===== src/rtl/axi4_protocol_monitor.sv =====
// Passive AXI4 protocol monitor: handshake/payload stability, burst-length
// tracking, response legality, orphan/overflow detection, watchdogs and
// outstanding-burst accounting. Violations are reported as sticky bits.
module axi4_protocol_monitor #(
   parameter int unsigned ADDR_W       = 32,
   parameter int unsigned DATA_W       = 32,
   parameter int unsigned MAX_OUTST    = 4,
   parameter int unsigned B_TIMEOUT    = 256,
   parameter int unsigned R_TIMEOUT    = 256,
   parameter int unsigned ALLOW_DECERR = 1,
   parameter int unsigned CNT_W        = 16
) (
   input  logic                         ACLK,
   input  logic                         ARESETn,
   input  logic                         AWVALID,
   input  logic                         AWREADY,
   input  logic [ADDR_W-1:0]            AWADDR,
   input  logic [7:0]                   AWLEN,
   input  logic                         WVALID,
   input  logic                         WREADY,
   input  logic [DATA_W-1:0]            WDATA,
   input  logic                         WLAST,
   input  logic                         BVALID,
   input  logic                         BREADY,
   input  logic [1:0]                   BRESP,
   input  logic                         ARVALID,
   input  logic                         ARREADY,
   input  logic [ADDR_W-1:0]            ARADDR,
   input  logic [7:0]                   ARLEN,
   input  logic                         RVALID,
   input  logic                         RREADY,
   input  logic [DATA_W-1:0]            RDATA,
   input  logic                         RLAST,
   input  logic [1:0]                   RRESP,
   input  logic                         clr_err,
   output logic [11:0]                  err_vec,
   output logic                         err_pulse,
   output logic [3:0]                   first_err,
   output logic [CNT_W-1:0]             wr_done,
   output logic [CNT_W-1:0]             rd_done,
   output logic [$clog2(MAX_OUTST):0]   wr_outst,
   output logic [$clog2(MAX_OUTST):0]   rd_outst
);

   localparam int unsigned PW = $clog2(MAX_OUTST);
   localparam int unsigned OW = PW + 1;
   localparam int unsigned BW = $clog2(B_TIMEOUT + 1);
   localparam int unsigned RW = $clog2(R_TIMEOUT + 1);

   function automatic logic bad_resp(input logic [1:0] resp);
      return (resp == 2'b01) || ((resp == 2'b11) && (ALLOW_DECERR == 0));
   endfunction

   logic hs_aw, hs_w, hs_b, hs_ar, hs_r;
   assign hs_aw = AWVALID & AWREADY;
   assign hs_w  = WVALID  & WREADY;
   assign hs_b  = BVALID  & BREADY;
   assign hs_ar = ARVALID & ARREADY;
   assign hs_r  = RVALID  & RREADY;

   // ---------------- stall / payload history ----------------
   logic aw_stall_q, w_stall_q, b_stall_q, ar_stall_q, r_stall_q;
   logic [ADDR_W+7:0] aw_pl_q, ar_pl_q;
   logic [DATA_W:0]   w_pl_q;
   logic [DATA_W+2:0] r_pl_q;
   logic [1:0]        b_pl_q;

   // Remember last cycle's stall state and payload of every channel
   always_ff @(posedge ACLK or negedge ARESETn) begin
      if (!ARESETn) begin
         aw_stall_q <= 1'b0; w_stall_q <= 1'b0; b_stall_q <= 1'b0;
         ar_stall_q <= 1'b0; r_stall_q <= 1'b0;
         aw_pl_q <= '0; ar_pl_q <= '0; w_pl_q <= '0; r_pl_q <= '0; b_pl_q <= '0;
      end else begin
         aw_stall_q <= AWVALID & ~AWREADY;
         w_stall_q  <= WVALID  & ~WREADY;
         b_stall_q  <= BVALID  & ~BREADY;
         ar_stall_q <= ARVALID & ~ARREADY;
         r_stall_q  <= RVALID  & ~RREADY;
         aw_pl_q    <= {AWADDR, AWLEN};
         ar_pl_q    <= {ARADDR, ARLEN};
         w_pl_q     <= {WDATA, WLAST};
         r_pl_q     <= {RDATA, RLAST, RRESP};
         b_pl_q     <= BRESP;
      end
   end

   // ---------------- write side ----------------
   logic [7:0]    aw_mem [MAX_OUTST];
   logic [PW-1:0] aw_wp, aw_rp;
   logic [OW-1:0] aw_cnt, wr_pend;
   logic [7:0]    w_beat;
   logic          aw_empty, aw_full, w_act, w_last_exp, w_pop, w_lerr, w_orph;
   logic          aw_ovf, aw_wr, aw_rd, b_orph, b_ok;
   logic [7:0]    w_len;

   assign aw_empty   = (aw_cnt == '0);
   assign aw_full    = (aw_cnt == OW'(MAX_OUTST));
   // An AW accepted together with the first W of an empty queue is used directly
   assign w_len      = aw_empty ? AWLEN : aw_mem[aw_rp];
   assign w_act      = hs_w & (~aw_empty | hs_aw);
   assign w_orph     = hs_w & aw_empty & ~hs_aw;
   assign w_last_exp = (w_beat == w_len);
   assign w_pop      = w_act & (WLAST | w_last_exp);
   assign w_lerr     = w_act & (WLAST != w_last_exp);
   assign aw_ovf     = hs_aw & aw_full & ~w_pop;
   assign aw_wr      = hs_aw & ~aw_ovf & ~(aw_empty & w_pop);
   assign aw_rd      = w_pop & ~aw_empty;
   assign b_orph     = hs_b & (wr_pend == '0);
   assign b_ok       = hs_b & ~b_orph;

   // Store accepted AWLEN values
   always_ff @(posedge ACLK) begin
      if (aw_wr) aw_mem[aw_wp] <= AWLEN;
   end

   // Write burst tracking: queue pointers, beat counter, awaiting-B count
   always_ff @(posedge ACLK or negedge ARESETn) begin
      if (!ARESETn) begin
         aw_wp <= '0; aw_rp <= '0; aw_cnt <= '0;
         w_beat <= '0; wr_pend <= '0; wr_done <= '0;
      end else begin
         if (aw_wr) aw_wp <= aw_wp + 1'b1;
         if (aw_rd) aw_rp <= aw_rp + 1'b1;
         aw_cnt <= aw_cnt + OW'(aw_wr) - OW'(aw_rd);
         if (w_pop)      w_beat <= '0;
         else if (w_act) w_beat <= w_beat + 1'b1;
         if (w_pop && !b_ok && wr_pend != '1) wr_pend <= wr_pend + 1'b1;
         else if (!w_pop && b_ok)             wr_pend <= wr_pend - 1'b1;
         if (b_ok) wr_done <= wr_done + 1'b1;
      end
   end

   // ---------------- read side ----------------
   logic [7:0]    ar_mem [MAX_OUTST];
   logic [PW-1:0] ar_wp, ar_rp;
   logic [OW-1:0] ar_cnt;
   logic [7:0]    r_beat;
   logic          ar_empty, ar_full, r_act, r_last_exp, r_pop, r_lerr, r_orph;
   logic          ar_ovf, ar_wr, ar_rd;
   logic [7:0]    r_len;

   assign ar_empty   = (ar_cnt == '0);
   assign ar_full    = (ar_cnt == OW'(MAX_OUTST));
   assign r_len      = ar_empty ? ARLEN : ar_mem[ar_rp];
   assign r_act      = hs_r & (~ar_empty | hs_ar);
   assign r_orph     = hs_r & ar_empty & ~hs_ar;
   assign r_last_exp = (r_beat == r_len);
   assign r_pop      = r_act & (RLAST | r_last_exp);
   assign r_lerr     = r_act & (RLAST != r_last_exp);
   assign ar_ovf     = hs_ar & ar_full & ~r_pop;
   assign ar_wr      = hs_ar & ~ar_ovf & ~(ar_empty & r_pop);
   assign ar_rd      = r_pop & ~ar_empty;

   // Store accepted ARLEN values
   always_ff @(posedge ACLK) begin
      if (ar_wr) ar_mem[ar_wp] <= ARLEN;
   end

   // Read burst tracking: queue pointers, beat counter, completions
   always_ff @(posedge ACLK or negedge ARESETn) begin
      if (!ARESETn) begin
         ar_wp <= '0; ar_rp <= '0; ar_cnt <= '0; r_beat <= '0; rd_done <= '0;
      end else begin
         if (ar_wr) ar_wp <= ar_wp + 1'b1;
         if (ar_rd) ar_rp <= ar_rp + 1'b1;
         ar_cnt <= ar_cnt + OW'(ar_wr) - OW'(ar_rd);
         if (r_pop)      r_beat <= '0;
         else if (r_act) r_beat <= r_beat + 1'b1;
         if (r_pop) rd_done <= rd_done + 1'b1;
      end
   end

   // ---------------- watchdogs ----------------
   logic [BW-1:0] b_wd;
   logic [RW-1:0] r_wd;
   logic          b_to, r_to;

   assign b_to = ~hs_b & (wr_pend != '0) & (b_wd == BW'(B_TIMEOUT - 1));
   assign r_to = ~hs_r & ~ar_empty      & (r_wd == RW'(R_TIMEOUT - 1));

   // Saturating watchdogs; a timeout fires only on the step that reaches the limit
   always_ff @(posedge ACLK or negedge ARESETn) begin
      if (!ARESETn) begin
         b_wd <= '0;
         r_wd <= '0;
      end else begin
         if (hs_b)                                          b_wd <= '0;
         else if (wr_pend != '0 && b_wd != BW'(B_TIMEOUT)) b_wd <= b_wd + 1'b1;
         if (hs_r)                                          r_wd <= '0;
         else if (!ar_empty && r_wd != RW'(R_TIMEOUT))     r_wd <= r_wd + 1'b1;
      end
   end

   // ---------------- error collection ----------------
   logic [11:0] new_err;
   logic [3:0]  first_new;

   // Gather this cycle's violations
   always_comb begin
      new_err     = '0;
      new_err[0]  = aw_stall_q & ~AWVALID;
      new_err[1]  = w_stall_q  & ~WVALID;
      new_err[2]  = ar_stall_q & ~ARVALID;
      new_err[3]  = r_stall_q  & ~RVALID;
      new_err[4]  = b_stall_q  & ~BVALID;
      new_err[5]  = (aw_stall_q & AWVALID & ({AWADDR, AWLEN} != aw_pl_q))
                  | (w_stall_q  & WVALID  & ({WDATA, WLAST} != w_pl_q))
                  | (ar_stall_q & ARVALID & ({ARADDR, ARLEN} != ar_pl_q))
                  | (r_stall_q  & RVALID  & ({RDATA, RLAST, RRESP} != r_pl_q))
                  | (b_stall_q  & BVALID  & (BRESP != b_pl_q));
      new_err[6]  = w_lerr;
      new_err[7]  = r_lerr;
      new_err[8]  = (hs_b & bad_resp(BRESP)) | (hs_r & bad_resp(RRESP));
      new_err[9]  = w_orph | b_orph | r_orph;
      new_err[10] = aw_ovf | ar_ovf;
      new_err[11] = b_to | r_to;
   end

   // Lowest set index of the new violations
   always_comb begin
      first_new = '0;
      for (int unsigned i = 0; i < 12; i++) begin
         if (new_err[11 - i]) first_new = 4'(11 - i);
      end
   end

   // Sticky error vector; a violation coinciding with clear survives it
   always_ff @(posedge ACLK or negedge ARESETn) begin
      if (!ARESETn) begin
         err_vec   <= '0;
         err_pulse <= 1'b0;
         first_err <= '0;
      end else begin
         err_vec   <= (clr_err ? 12'h000 : err_vec) | new_err;
         err_pulse <= |new_err;
         if ((|new_err) && (clr_err || err_vec == '0)) first_err <= first_new;
         else if (clr_err)                             first_err <= '0;
      end
   end

   logic [OW:0] wr_sum;
   assign wr_sum   = {1'b0, aw_cnt} + {1'b0, wr_pend};
   assign wr_outst = wr_sum[OW] ? '1 : wr_sum[OW-1:0];
   assign rd_outst = ar_cnt;

endmodule


===== config.mk =====
export PLATFORM = ihp-sg13g2
export DESIGN_NAME = axi4_protocol_monitor
export DESIGN_NICKNAME = d
export VERILOG_FILES = /design/src/rtl/axi4_protocol_monitor.sv
export SDC_FILE = /design/constraint.sdc
export NUM_CORES = 1
export LEC_CHECK = 0
export BUFFER_PORTS_ARGS = -buffer_cell sg13g2_buf_2
export CAP_MARGIN = 20
export CORE_MARGIN = 18
export CORE_UTILIZATION = 25
export CTS_CLUSTER_DIAMETER = 40
export DETAILED_ROUTE_END_ITERATION = 7
export PLACE_DENSITY = 0.44
export SYNTH_ARGS = -nofsm -noshare
export SYNTH_HDL_FRONTEND = slang
export SYNTH_SLANG_ARGS = --single-unit

===== constraint.sdc =====
create_clock -name ACLK -period 4.8 [get_ports ACLK]
set_input_delay 0 -clock ACLK [delete_from_list [all_inputs] [get_ports ACLK]]
set_output_delay 0 -clock ACLK [all_outputs]
set_load 0.05 [all_outputs]

# Word-level counts from Yosys, hierarchy flattened
# Memory sizes are Yosys's and may differ from the RTL's.
# Cells that the tools add are included.
[word_totals] latch_bits=0 register_bits=255 in_bits=163 ram_bits=64 word_cells=209 out_inout_bits=55 mem_bits_ro=0 memories=2
[mem_list] name="ar_mem" words=4 width=8 read_ports=1 rd_ports_with_merged_regs=0 wr=1 line="135" rtl="logic [7:0] ar_mem [MAX_OUTST];"
[mem_list] name="aw_mem" words=4 width=8 read_ports=1 rd_ports_with_merged_regs=0 wr=1 line="89" rtl="logic [7:0] aw_mem [MAX_OUTST];"
[op_classes] mul=0 n_eq_ne=18 order_cmp=0 div=0 shift=0 add_sub_neg=17 n_bitwise=92 reduce_logical=22 mux=32
[op_table] op="!= test 40 bit" n=2
[op_table] op="2-to-1 mux 4 bit" n=14
[op_table] op="AND 1 bit" n=55
[op_table] op="2-to-1 mux 8 bit" n=6
[op_table] op="2-to-1 mux 9 bit" n=4
[op_table] op="!= test 35 bit" n=1
[op_table] op="!= test 33 bit" n=1
[op_table] op="adder 16 x 1 -> 16 bit, second input constant" n=2
[op_table] op="NOT 1 bit" n=23
[op_table] op="adder 9 x 1 -> 9 bit, second input constant" n=2
[op_table] op="== test 9 x 8 -> 1 bit, second input constant" n=2
[op_table] op="!= test 9 bit, second input constant" n=2
[op_table] op="adder 8 x 1 -> 8 bit, second input constant" n=2
[op_table] op="== test 8 bit" n=2
[op_table] op="bitwise OR 1 bit" n=13
[op_table] op="zero test 12 bit" n=1
[op_table] op="2-to-1 mux 12 bit" n=1
[op_table] op="bitwise OR 12 bit" n=1
[op_table] op="nonzero test 2 bit" n=6
[op_table] op="OR reduction 12 bit" n=1
[op_table] op="zero test 3 bit" n=3
[op_table] op="2-to-1 mux 3 bit" n=3
[op_table] op="adder 2 x 1 -> 2 bit, second input constant" n=4
[op_table] op="adder 3 x 1 -> 3 bit" n=2
[op_table] op="14 further kinds" n=28

# Depth between registers and ports, before layout
# Gate-level depths: netlist of the first run.
[logic_depth] depth_word=20 ltp_mapped=12 mapped_depth_nobuf=9

# Worst setup path before layout of the first run
# No wires, ideal clock.
[synth_timing] path_type="reg-to-reg" startpoint="register ar_cnt[0] (netlist: rd_outst[0])" endpoint="memory ar_mem[3][0]" path_slack_ns=2.992 stages_incl_launch_ff=13 path_buffers=4 period_less_slack_ns=1.808 arrival_time_ns=1.685 t_required_ns=4.678 path_cell_list="dfrbpq_1 buf_2 or3_1 buf_1 buf_4 nand2b_1 a21oi_1 nor2_2 xor2_1 a21oi_2 and3_1 buf_2 mux2_1"
[synth_between] elab_chain_len=12 elab_cells_between_ends=19 classes_between="eq/ne (2); mux (3); bitwise (13); reduce/logical (1)"
[synth_lines] item="from (decl)" line="137" rtl="logic [OW-1:0] ar_cnt;"
[synth_lines] item="from (signal assigned)" line="167" rtl="ar_cnt <= ar_cnt + OW'(ar_wr) - OW'(ar_rd);"
[synth_lines] item="zero test 3 bit" line="143" rtl="assign ar_empty = (ar_cnt == '0);"
[synth_lines] item="2-to-1 mux 8 bit / NOT 1 bit (equally long branches)" line="145, 146"
[synth_lines] item="== test 8 bit / bitwise OR 1 bit (equally long branches)" line="148, 146"
[synth_lines] item="bitwise OR 1 bit / AND 1 bit (equally long branches)" line="149, 146"
[synth_lines] item="AND 1 bit" line="149" rtl="assign r_pop = r_act & (RLAST | r_last_exp);"
[synth_lines] item="NOT 1 bit" line="151" rtl="assign ar_ovf = hs_ar & ar_full & ~r_pop;"
[synth_lines] item="AND 1 bit" line="151"
[synth_lines] item="NOT 1 bit" line="152" rtl="assign ar_wr = hs_ar & ~ar_ovf & ~(ar_empty & r_pop);"
[synth_lines] item="AND 1 bit" line="152"
[synth_lines] item="AND 1 bit *" line="152"
[synth_lines] item="2-to-1 mux 1 bit *" line="157" rtl="if (ar_wr) ar_mem[ar_wp] <= ARLEN;"
[synth_lines] item="2-to-1 mux 1 bit (implied by the code) *" line="157"
[synth_lines] item="to (decl)" line="135"
# Mark *: on every way between the ends. The rest lies on a longest branch, timed or not.

# Worst setup path after layout of the first run
[layout_timing] startpoint="register aw_rp[0]" endpoint="memory aw_mem[2][0]"
[layout_between] elab_chain_len=12 elab_cells_between_ends=14 classes_between="eq/ne (1); mux (3); bitwise (9); memory (1)"
[layout_lines] item="from (decl)" line="90" rtl="logic [PW-1:0] aw_wp, aw_rp;"
[layout_lines] item="from (signal assigned)" line="124" rtl="if (aw_rd) aw_rp <= aw_rp + 1'b1;"
[layout_lines] item="memory (4 x 8 bit) *"
[layout_lines] item="2-to-1 mux 8 bit *" line="100" rtl="assign w_len = aw_empty ? AWLEN : aw_mem[aw_rp];"
[layout_lines] item="== test 8 bit *" line="103" rtl="assign w_last_exp = (w_beat == w_len);"
[layout_lines] item="bitwise OR 1 bit *" line="104" rtl="assign w_pop = w_act & (WLAST | w_last_exp);"
[layout_lines] item="AND 1 bit *" line="104"
[layout_lines] item="NOT 1 bit" line="106" rtl="assign aw_ovf = hs_aw & aw_full & ~w_pop;"
[layout_lines] item="AND 1 bit" line="106"
[layout_lines] item="NOT 1 bit" line="107" rtl="assign aw_wr = hs_aw & ~aw_ovf & ~(aw_empty & w_pop);"
[layout_lines] item="AND 1 bit" line="107"
[layout_lines] item="AND 1 bit *" line="107"
[layout_lines] item="2-to-1 mux 1 bit *" line="114" rtl="if (aw_wr) aw_mem[aw_wp] <= AWLEN;"
[layout_lines] item="2-to-1 mux 1 bit (implied by the code) *" line="114"
[layout_lines] item="to (decl)" line="89"
# Marks and branches as above.

==> results.txt, run 1 <==
The Metal4 routed wirelength is approximately 180 um. The final clock period utilization by the worst path came out at 0.551. The effective utilization at floorplan is 0.251. The setup slack of the critical path after layout is roughly 2200 ps.

The count of clock tree sinks is 319. The count of standard-cell rows came out at 85. The number of antenna violations at the first check in global routing was 0.

TritonCTS built the clock tree. The critical path endpoint is aw_mem[2][0]$_DFFE_PP_. The peak supply drop came out at ~0.0041 V. The cell taking the most area after synthesis is dfrbpq_1. The total global routing track utilization is 0.0548. The number of top-level pins came out at 218. The checks that failed: max-fanout violations.

The core footprint is just over 0.1 mm^2. In this run the worst hold path is classified as primary input to flop. The static leakage came out at 4510 nW. The clock-pin slew reported for the worst setup and hold paths after clock tree synthesis is ~20 ps.

The commonest cells after synthesis are dfrbpq_1, xnor2_1, xor2_1. The worst setup path startpoint is aw_rp[0]$_DFFE_PN0P_. Entering global routing, the biggest net connects 17 pins. The run finished, with violations left. The area of all placed cells without fillers came out at about 0.037 mm^2.

The starting DRC count in detailed routing came out at 332. The total of fill cells in the finished design came out at 6356. The maximum level of the CTS H-tree is 4. The total grt overflow came out at 0. Counting cells, the worst reg-to-reg path comes to 10. The half-perimeter wire length after placement is between 30000 and 40000 um. The setup check on the worst reg-to-reg path leaves a slack of approximately 2200 ps. The setup path with the least slack is of type flop to flop.

Hold is met by ~140 ps. The global-route track usage on Metal2 came out at 0.118. Dividing total power by cell area gives a power density of 297 mW/mm^2.

The worst-case setup slack after placement is 2130 ps. The per-instance average area after synthesis is 22.2 um^2. The final-report max-slew violation count is 0. The weighted congestion reported at the end of routability-driven placement came out at 0.511. STA classifies the critical path endpoint as a flop. The detailed router placed slightly below 10000 vias in this run. The startpoint of the most critical register-to-register path is aw_rp[0]$_DFFE_PN0P_. The post-synthesis to final-layout area growth is 41.1%. The area of placed instances came out at 0.0281 mm^2.

The total standard cell area after synthesis came out at 0.0260 mm^2. The share of cells above drive strength 1 came out at 0.217. The antenna diode count came out at 0. The number of cells in the design after placement came out at ~1400.

The layer with the highest usage is Metal2. The count of endpoints failing hold in the final timing report was 0. The count of buffers added on input and output ports is 217. The worst clock skew came out at 10.3 ps. The routed length on Metal2 is about 26000 um. The total power of the final layout came out at 10.9 mW.

The worst hold path begins at WDATA[17]. For this run, the share of the core covered by cells in the final layout is 0.355. The detailed-routing iteration count for the pre-antenna-repair pass came out at 4. The final instance count without filler cells came out at 1782. Setup repair after global routing left no endpoint under its margin. After clock tree synthesis, the setup repair step added 0 buffers. The count of maximum capacitance violations came out at 0. The top flip-flop cell by instance count after synthesis is dfrbpq_1. The cell at the root of the clock tree is buf_16. Data on the critical path arrives at its endpoint at 2850 ps. For this run, global-route usage on Metal4 was measured as 0. The die footprint came out at 0.129 mm^2. The max-fanout violation count came out at 1. After detailed routing, the average wire length per cell comes to 29.7 um.

Yosys instantiated no cell more often than dfrbpq_1. The area used by sequential logic in the layout came out at 0.0156 mm^2. Wire segments on Metal3 add up to ~27000 um in the final route. The number of well taps is 0.

The worst register-to-register path ends at aw_mem[2][0]$_DFFE_PP_. The startpoint type of the worst setup path is a flop. In the routed design, unresolved DRC markers number 0. The first-pass GRT wire length came out at 80800 um. The critical path required time came out at 5010 ps. The number of nets at the end of the flow is 1873. Yosys attributes the largest share of cell area to dfrbpq_1, xnor2_1, mux2_1.

Setup total negative slack on the finished layout was measured at 0 ps. For the pin with the worst max-slew slack, the measured transition is roughly 500 ps. The number of warnings issued by yosys is 1. The post-synthesis register bit count is 319.

The synthesized instance count is 1173. The mean number of vias per cell came out at 5.49. The number of nets still failing antenna checks after routing is 0. The latest clock arrival within the worst-skew pair is 340 ps. Buffers inserted during clock tree synthesis total 101. The Metal3 layer usage reported by global route came out at 0.102. After detailed routing, the total wire length is 52900 um. The via count of the first global-routing pass is 11400. The multi-input gate area in the final layout came out at 0.00949 mm^2.

The portion of the post-synthesis area used by sequential elements is 0.601. The largest fanout on the critical path is 8. The fraction of synthesized cell area taken by the top area cell type is 0.601.

The maximum clock path buffer count is 3. Headroom to the max-slew limit came out at 0.802. The minimum period implied by the final worst setup slack is 2650 ps. The vertical die dimension came out at 358 um. The achievable clock frequency came out at 378 MHz. Setup violations remaining at the end of the flow were counted as 0.

The width of the die is between 300 and 400 um. The count of cell types in the netlist is 37.
-- worst min path at each step --
| stage | to | cells after the start |
|---|---|---|
| CTS | r_pl_q[28]$_DFF_PN0_ | 2 |
| finish | w_pl_q[18]$_DFF_PN0_ | 2 |
| floorplan | ar_pl_q[0]$_DFF_PN0_ | 0 |
| global route | aw_pl_q[30]$_DFF_PN0_ | 2 |
| global placement | w_pl_q[27]$_DFF_PN0_ | 1 |
| detailed placement | r_pl_q[13]$_DFF_PN0_ | 1 |
-- critical path, stage by stage, from the launching register on --
cell and delay (ps):
dfrbpq_1 190, buf_1 320, mux4_1 330, xnor2_1 90
nand4_1 230, nor2_2 110, o21ai_1 220, xnor2_1 160
a21oi_2 170, nand3b_1 460, mux2_1 230
-- kinds of logic after synthesis --
kind of cell,share of synthesized area
other,0.000279
AOI/OAI and AO/OA,0.0329
DFF,0.601
muxes,0.0737
xor gates and xnor gates,0.141
buffers and inverters,0.0335
and+or+nand+nor,0.117
-- state kept, by name, indices dropped and copies added, names as in the netlist, 9 cells and up --
| register | flops |
|---|---|
| wr_done | 16 |
| ar_pl_q | 40 |
| ar_mem | 32 |
| w_pl_q | 33 |
| aw_pl_q | 40 |
| r_wd | 9 |
| err_vec | 12 |
| b_wd | 9 |
| r_pl_q | 35 |
| rd_done | 16 |
| aw_mem | 32 |
-- repair_timing --
action                    CTS  global route
hold buffers              168             0
hold endpoints to repair  242             0
resized for setup           0             0
-- power breakdown --
part / internal, mW / switching, mW / total (mW)
clock: 3.67 / 1.28 / 4.95
sequential: 4.24 / 0.269 / 4.51
combinational: 0.768 / 0.695 / 1.46
-- layout by cell type, fill, tap and decap left out, drive strengths merged --
| cell | instances |
|---|---|
| or2 | 1 |
| nor2 | 60 |
| dlygate4sd3 | 168 |
| nor4 | 28 |
| inv | 76 |
| a21o | 11 |
| nor3 | 17 |
| and4 | 5 |
| and2 | 27 |
| nand3 | 27 |
| nand4 | 49 |
| tiehi | 64 |
| nor2b | 21 |
| a221oi | 4 |
| o21ai | 36 |
| xor2 | 84 |
| a21oi | 22 |
| or4 | 3 |
| nand2 | 57 |
| a22oi | 11 |
| mux4 | 16 |
| and3 | 7 |
| dfrbpq | 319 |
| xnor2 | 169 |
| nand3b | 6 |
| mux2 | 72 |
| buf | 404 |
| or3 | 4 |
| nand2b | 14 |
-- final cells by class --
| type | instances | area share |
|---|---|---|
| Multi-Input combinational cell | 751 | 0.259 |
| Inverter | 28 | 0.00415 |
| Timing Repair Buffer | 445 | 0.140 |
| Tie cell | 64 | 0.0127 |
| Sequential cell | 319 | 0.426 |
| Clock inverter | 48 | 0.00959 |
| Clock buffer | 127 | 0.149 |
-- layer usage --
layer,part of all wire,vias up
Metal1,-,5357
Metal3,0.51,44
Metal2,0.49,4380
Metal5,0,-
Metal4,0.0033,0
No activity file was read; power rests on OpenSTA's default activity.
==> run 2, diff against run 1 <==
==> constraint.sdc (replaced) <==
create_clock -name ACLK -period 2.5 [get_ports ACLK]
set_input_delay 0 -clock ACLK [delete_from_list [all_inputs] [get_ports ACLK]]
set_output_delay 0 -clock ACLK [all_outputs]
set_load 0.05 [all_outputs]
==> run 2 against run 1 <==
Net effect:
- the run still ends with max-fanout violations unresolved
- sequential share of layout area rose by 0.24 points
- flip-flop and latch count did not move
- cell count rose by 0.28%
- clock power rose by 75%
- largest cell class unchanged
==> results.txt, run 2 (synthesis results as in run 1) <==
The largest incremental delay on the critical path came out at 390 ps. The mean number of vias per cell is 5.56. TritonCTS built the clock tree. The number of well taps is 0. After detailed placement, the design holds a cell count of 1447.

The cell count of the worst reg-to-reg path came out at 11. The number of antenna violations at the first check in global routing came out at 0. The net count of the finished layout is 1894. Based on the critical path, the design can be clocked at up to 414 MHz. The half-perimeter wire length after placement is just under 40000 um. The count of maximum capacitance violations came out at 0. The share of total power in the clock network came out at 0.429. The critical path crosses 12 cells after its start point. The max-fanout violation count came out at 1. The number of buffers and inverters on the critical path is 3. The tightest slew margin relative to the limit came out at 0.842. Input and output buffers added on the ports amount to about 220. The run finished, with violations left. The net switching power is 4.13 mW. The hold path depth is 2. Across the routed clock network, the largest skew measured is 30.0 ps. The count of endpoints failing hold in the final timing report came to 0. The part of the total power dissipated in combinational logic is 0.143.

The post-synthesis to final-layout area growth is 40.3%. The first global-routing pass estimated around 80000 um of wire. The wire length per cell came out at 29.7 um. The number of design rule violations left after detail routing is 0. IR analysis of the VDD net gives a maximum drop of ~0.012 V. The setup violation total in the final timing report is 0. The worst setup path is captured at a flop. The static leakage came out at 4520 nW. The weighted congestion reported at the end of routability-driven placement is 0.511. The number of nets still failing antenna checks after routing is 0. The die footprint came out at 0.129 mm^2.

The signal on the critical path passes through dlygate4sd3_1 > dlygate4sd3_1 > buf_2 > xnor2_1 > nand4_1 > nor4_2 > nand4_1 > a221oi_1 > nand3_1 > nor2b_2 > a22oi_1 > mux2_1. The total detailed-routing wirelength is 53100 um. The clock-pin slew reported for the worst setup and hold paths after clock tree synthesis came out at 20 ps.

Timing analysis after detailed placement gives a worst setup slack of 149 ps. The effective utilization at floorplan is 0.251. After routing, the total negative slack on setup checks comes to 0 ps. The total grt overflow came out at 0.

The maximum level of the CTS H-tree is 4. The type of the worst setup path is primary input to flop. The minimum period implied by the final worst setup slack came out at 2420 ps.

The power density over the cells is about 550 mW/mm^2. The count of standard-cell rows came out at 85. The total global routing track utilization came out at 0.0542.

The core footprint is 0.103 mm^2. The leading cell type in the layout, fill and taps excluded is dfrbpq_1. The critical path required time came out at 2710 ps. The min-delay analysis places its worst path in the category primary input to flop. The share of cells above drive strength 1 is 0.211. The detailed-routing iteration count for the pre-antenna-repair pass came out at 4. The library cells used most frequently in the layout, excluding fill and tap cells, are dfrbpq_1, buf_2, dlygate4sd3_1, xnor2_1, buf_16. Clock tree synthesis inserted a total of 93 buffers. The setup slack of the critical path after layout came out at 82.3 ps. The critical path arrival came out at roughly 2600 ps. The cell sitting at the root of the clock tree is a buf_16.

The kind of cell with the highest combined delay along the critical path is simple AND/OR/NAND/NOR gates. In the final layout, the registers with the most flip-flops are ar_pl_q x40, aw_pl_q x40, r_pl_q x35. The number of top-level pins came out at 218. The width of the die is 358 um. The antenna diode count is 0. The largest net degree at the start of global routing came out at 17. The count of clock tree sinks is 319. The via count of the first global-routing pass was 11100. Setup repair after global routing left no endpoint under its margin. The measured slew at the worst slew-check pin is 396 ps. The total internal power came out at ~16 mW. The latest clock arrival within the worst-skew pair is 340 ps. The checks that failed: max-fanout violations. The final-report max-slew violation count is 0. The final instance count without filler cells came out at 1787. The largest fanout on the critical path came out at 4.

Of the total power, the share spent switching nets is 0.205. The vertical die dimension came out at roughly 360 um. The share of total power dissipated in sequential elements is 0.428. The number of vias after detailed routing is roughly 10000.

The final clock period utilization by the worst path came out at 0.967. The starting DRC count in detailed routing came out at between 300 and 400. The clock passes through at most 3 buffers. The largest individual stage delay along the critical path comes from the cell dlygate4sd3_1. The worst setup path is launched from a primary input.
[run 2: cell count changes in the layout (fill, tap and decap cells not counted), moves of 3 or more]
cell | before | now
buf_16 | 113 | 100
dlygate4sd3_1 | 168 | 184
inv_2 | 20 | 13
buf_2 | 218 | 223
inv_4 | 10 | 5
buf_1 | 59 | 63
buf_8 | 14 | 18
buf_4 | 0 | 4
inv_1 | 46 | 43
[run 2: timing repair]
item | 4_1_cts | 5_1_grt
hold endpoints to repair | 236 | 16
hold buffers | 168 | 16
setup endpoints to repair | 0 | 21
setup buffers | 0 | 5
resized for setup | 0 | 3
[run 2: final cells by class]
class                      instances  area (um^2)
fill                            6343        67000
sequential                       319        15600
multi-input combinational        751         9510
timing repair buffer             474         5540
clock buffer                     118         4960
tie                               64          464
clock inverter                    33          230
inverter                          28          152
[run 2: per-layer routing]
layer	wire length [um]	global-route usage	vias up
Metal1	-	-	5383
Metal2	26300	0.118	4501
Metal3	26500	0.100	57
Metal4	290	0.0000329	0
Metal5	0	0	-
[run 2: power by group through the flow]
stage / clock [mW] / combinational, mW / sequential (mW)
after floorplan: 0 / 1.99 / 8.67
after global placement: 0 / 2.67 / 8.71
after detailed placement: 0 / 2.70 / 8.68
after CTS: 8.74 / 2.88 / 8.64
after global routing: 9.01 / 3.14 / 8.73
final: 8.64 / 2.88 / 8.63
[run 2: worst paths after layout]
path | start | to | slack (ps)
min in group asynchronous | ARESETn | ar_pl_q[38]$_DFF_PN0_ | 340
setup reg to reg | aw_rp[0]$_DFFE_PN0P_ | aw_mem[1][2]$_DFFE_PP_ | 210
hold reg to reg | aw_rp[1]$_DFFE_PN0P_ | aw_rp[1]$_DFFE_PN0P_ | 270
hold / removal | RDATA[25] | r_pl_q[28]$_DFF_PN0_ | 140
setup / recovery | ARADDR[19] | first_err[0]$_DFFE_PN0P_ | 80
max in group asynchronous | ARESETn | r_beat[0]$_DFFE_PN0P_ | 1380
[run 2: per-stage QoR]
step | hold WS [ps] | power (mW) | utilization | area [um^2]
2_1_floorplan | 32.2 | 10.7 | - | 26500
3_3_place_gp | 101 | 11.4 | 0.273 | 28200
3_5_place_dp | 102 | 11.4 | 0.273 | 28200
4_1_cts | 75.2 | 20.3 | 0.349 | 36200
5_1_grt | -0.536 | 20.9 | 0.353 | 36500
6_report | 140 | 20.1 | 0.353 | 36500
==> run 3, diff against run 2 <==
--- a/config.mk
+++ b/config.mk
@@ -7,6 +7,7 @@
 export LEC_CHECK = 0
 export BUFFER_PORTS_ARGS = -buffer_cell sg13g2_buf_2
 export CAP_MARGIN = 20
+export CORE_ASPECT_RATIO = 1.25
 export CORE_MARGIN = 18
 export CORE_UTILIZATION = 25
 export CTS_CLUSTER_DIAMETER = 40
==> run 3 against run 2 <==
Net effect:
- the run still ends with max-fanout violations unresolved
- design area is 1.1% lower
- fmax grew 6.9%
- first-iteration DRC count is 15% higher
- wire length decreased by 1.4%
- clock skew shrank 19 ps
- clock-buffer cell count decreased by 6
- non-clock buffer count down 20
- sequential power about the same
- setup slack better by 160 ps
- global-route usage about the same
- critical path type is now flop to flop
- highest routed layer unchanged
==> results.txt, run 3 (synthesis results as in run 1) <==
The total of fill cells in the finished design came out at 6361. The critical path arrival is 2470 ps. The startpoint of the most critical register-to-register path is ar_rp[0]$_DFFE_PN0P_.

Setup repair after global routing left no endpoint under its margin. The vertical die dimension came out at 397 um. The setup slack of the critical path after layout is 238 ps. The run finished, with violations left. TritonCTS built the clock tree. The starting DRC count in detailed routing is 359.

For this run, the total global-route usage over all layers was measured as 0.0542. The first-pass GRT wire length is 80300 um. The critical path in this run is classified as flop to flop. The tree is rooted in a buf_16. The startpoint type of the worst setup path is a flop.

The latest clock arrival within the worst-skew pair is 330 ps. The count of endpoints failing hold in the final timing report came out at 0. The via count of the first global-routing pass is ~11000.

The final clock period utilization by the worst path came out at 0.905. The number of cells in the design after placement came out at about 1400. The die footprint came out at between 0.1 and 0.15 mm^2. The total detailed-routing wirelength is about 52000 um. After global routing the overflow that remains totals 0. Based on the critical path, the design can be clocked at up to 442 MHz.

The checks that failed: max-fanout violations. The post-synthesis to final-layout area growth came out at 38.8%. The number of top-level pins is roughly 220.

The effective utilization at floorplan is 0.251. The count of clock tree sinks is about 320. The count of buffers added on input and output ports is 217.

Following the worst setup path forward leads to its endpoint at ar_mem[2][2]$_DFFE_PP_. Once layout is complete, the cells apart from fillers number 1766. The number of antenna violations at the first check in global routing is 0. The minimum period implied by the final worst setup slack came out at 2260 ps. The detailed-routing iteration count for the pre-antenna-repair pass came out at 4. The share of cells above drive strength 1 is 0.211. In this run the power density over the cells is around 550 mW/mm^2.

The capture point of the worst reg-to-reg path is ar_mem[2][2]$_DFFE_PP_. The setup violation total in the final timing report is 0. The total negative slack came out at 0 ps. The worst setup path startpoint is ar_rp[0]$_DFFE_PN0P_. The worst clock skew is 10.6 ps. The slowest stage of the critical path is the nand3b_1 cell. The cell count of the worst reg-to-reg path is 10. The number of well taps is 0. The number of buffers inserted to repair setup after CTS came out at 0. The measured slew at the worst slew-check pin is about 520 ps.

The static leakage is 4540 nW. The core footprint is 0.103 mm^2. The net count of the finished layout is 1871. Entering global routing, the biggest net connects 17 pins. The maximum level of the CTS H-tree came out at 4. Summing over every cut layer, the via total after detailed routing is 9770. Across the run, the number of max-cap violations was 0. The number of design rule violations left after detail routing is 0.

The wire length per cell is 29.6 um. Data on the critical path is required at its endpoint by between 2000 and 3000 ps. The worst-case setup slack after placement is between 200 and 250 ps. The leading cell type in the layout, fill and taps excluded is dfrbpq_1. The peak supply drop is 0.00504 V. Once detailed placement completed, the half-perimeter wirelength came to around 40000 um. After detailed routing, the number of vias per cell comes to roughly 5.5. The tightest slew margin relative to the limit is 0.793. The largest fanout on the critical path came out at 8. The max-fanout violation count is 1. The number of nets still failing antenna checks after routing is 0. The final-report max-slew violation count is 0. In this run the horizontal extent of the chip is 324 um.

The clock-pin slew reported for the worst setup and hold paths after clock tree synthesis is approximately 20 ps. The total power of the final layout is between 15 and 20 mW. The worst setup path is captured at a flop. Row generation in the floorplan step produced 95 rows. Traced cell by cell, the critical path runs through buf_2 > mux4_1 > xnor2_1 > and4_1 > a21oi_1 > nor2_2 > xor2_1 > a21oi_2 > nand3b_1 > mux2_1. The path category of the worst min-delay check is primary input to asynchronous set/reset pin. The largest incremental delay on the critical path came out at ~480 ps. Leaving out fill and tap cells, the most frequent cells in the layout are dfrbpq_1, buf_2, xnor2_1, dlygate4sd3_1, buf_16. The weighted congestion reported at the end of routability-driven placement is 0.525. The largest registers in the layout are ar_pl_q x40, aw_pl_q x40, r_pl_q x35. The repair_antennas step left the layout with diodes totalling 0.

The CTS buffer count is 90. The maximum clock path buffer count is 3. The setup slack of the worst register-to-register path came out at about 240 ps.
## run 3: layout make-up
type	count	area, um^2	area share
clock buffers	112	4820	0.134
inverters	28	152	0.00422
tie cells	64	464	0.0129
repair buffers	454	5230	0.145
flip-flops and latches	319	15600	0.433
multi-input cells	751	9490	0.263
clock inverters	38	288	0.00800
## run 3: worst min-delay path by stage
stage                     startpoint                     to  slack, ps  cells after the start
after detailed placement  ARADDR[23]  ar_pl_q[31]$_DFF_PN0_        100                      1
after floorplan             ARLEN[0]   ar_pl_q[0]$_DFF_PN0_         30                      0
final                        ARESETn    b_wd[3]$_DFFE_PN0P_          3                      1
after CTS                    ARESETn    b_wd[3]$_DFFE_PN0P_          3                      1
after global routing         ARESETn    b_wd[3]$_DFFE_PN0P_         10                      1
after global placement    ARADDR[23]  ar_pl_q[31]$_DFF_PN0_        100                      1
## run 3: critical path, delay by kind of cell, from the launching register on
| kind | cells | cell delay [ps] |
|---|---|---|
| DFF | 1 | 200 |
| and+or+nand+nor | 3 | 750 |
| xor gates and xnor gates | 2 | 190 |
| muxes | 2 | 520 |
| AOI/OAI and AO/OA | 2 | 270 |
| buffers and inverters | 1 | 220 |
## run 3: what timing repair did
action	CTS	global route
endpoints found under the hold margin	234	0
gates resized for setup	0	0
hold buffers	167	0
## run 3: routing by layer
layer | wire (um) | vias up | GRT usage | part of all wire
Metal4 | 286 | 0 | 0.0000328 | 0.0055
Metal5 | 0 | - | 0 | 0
Metal2 | 27400 | 4371 | 0.127 | 0.52
Metal1 | - | 5338 | - | -
Metal3 | 24600 | 61 | 0.0930 | 0.47
## run 3: per-stage QoR
step,cell area [um^2],hold WS [ps],utilization
after floorplan,26500,32.2,-
after global placement,28200,102,0.273
after detailed placement,28200,102,0.273
after CTS,36100,3.31,0.349
after global routing,36100,13.9,0.349
final,36100,2.92,0.349
## run 3: power breakdown
group	internal, mW	total [mW]	switching (mW)
clock	6.22	8.49	2.27
sequential	8.13	8.61	0.478
combinational	1.48	2.84	1.36
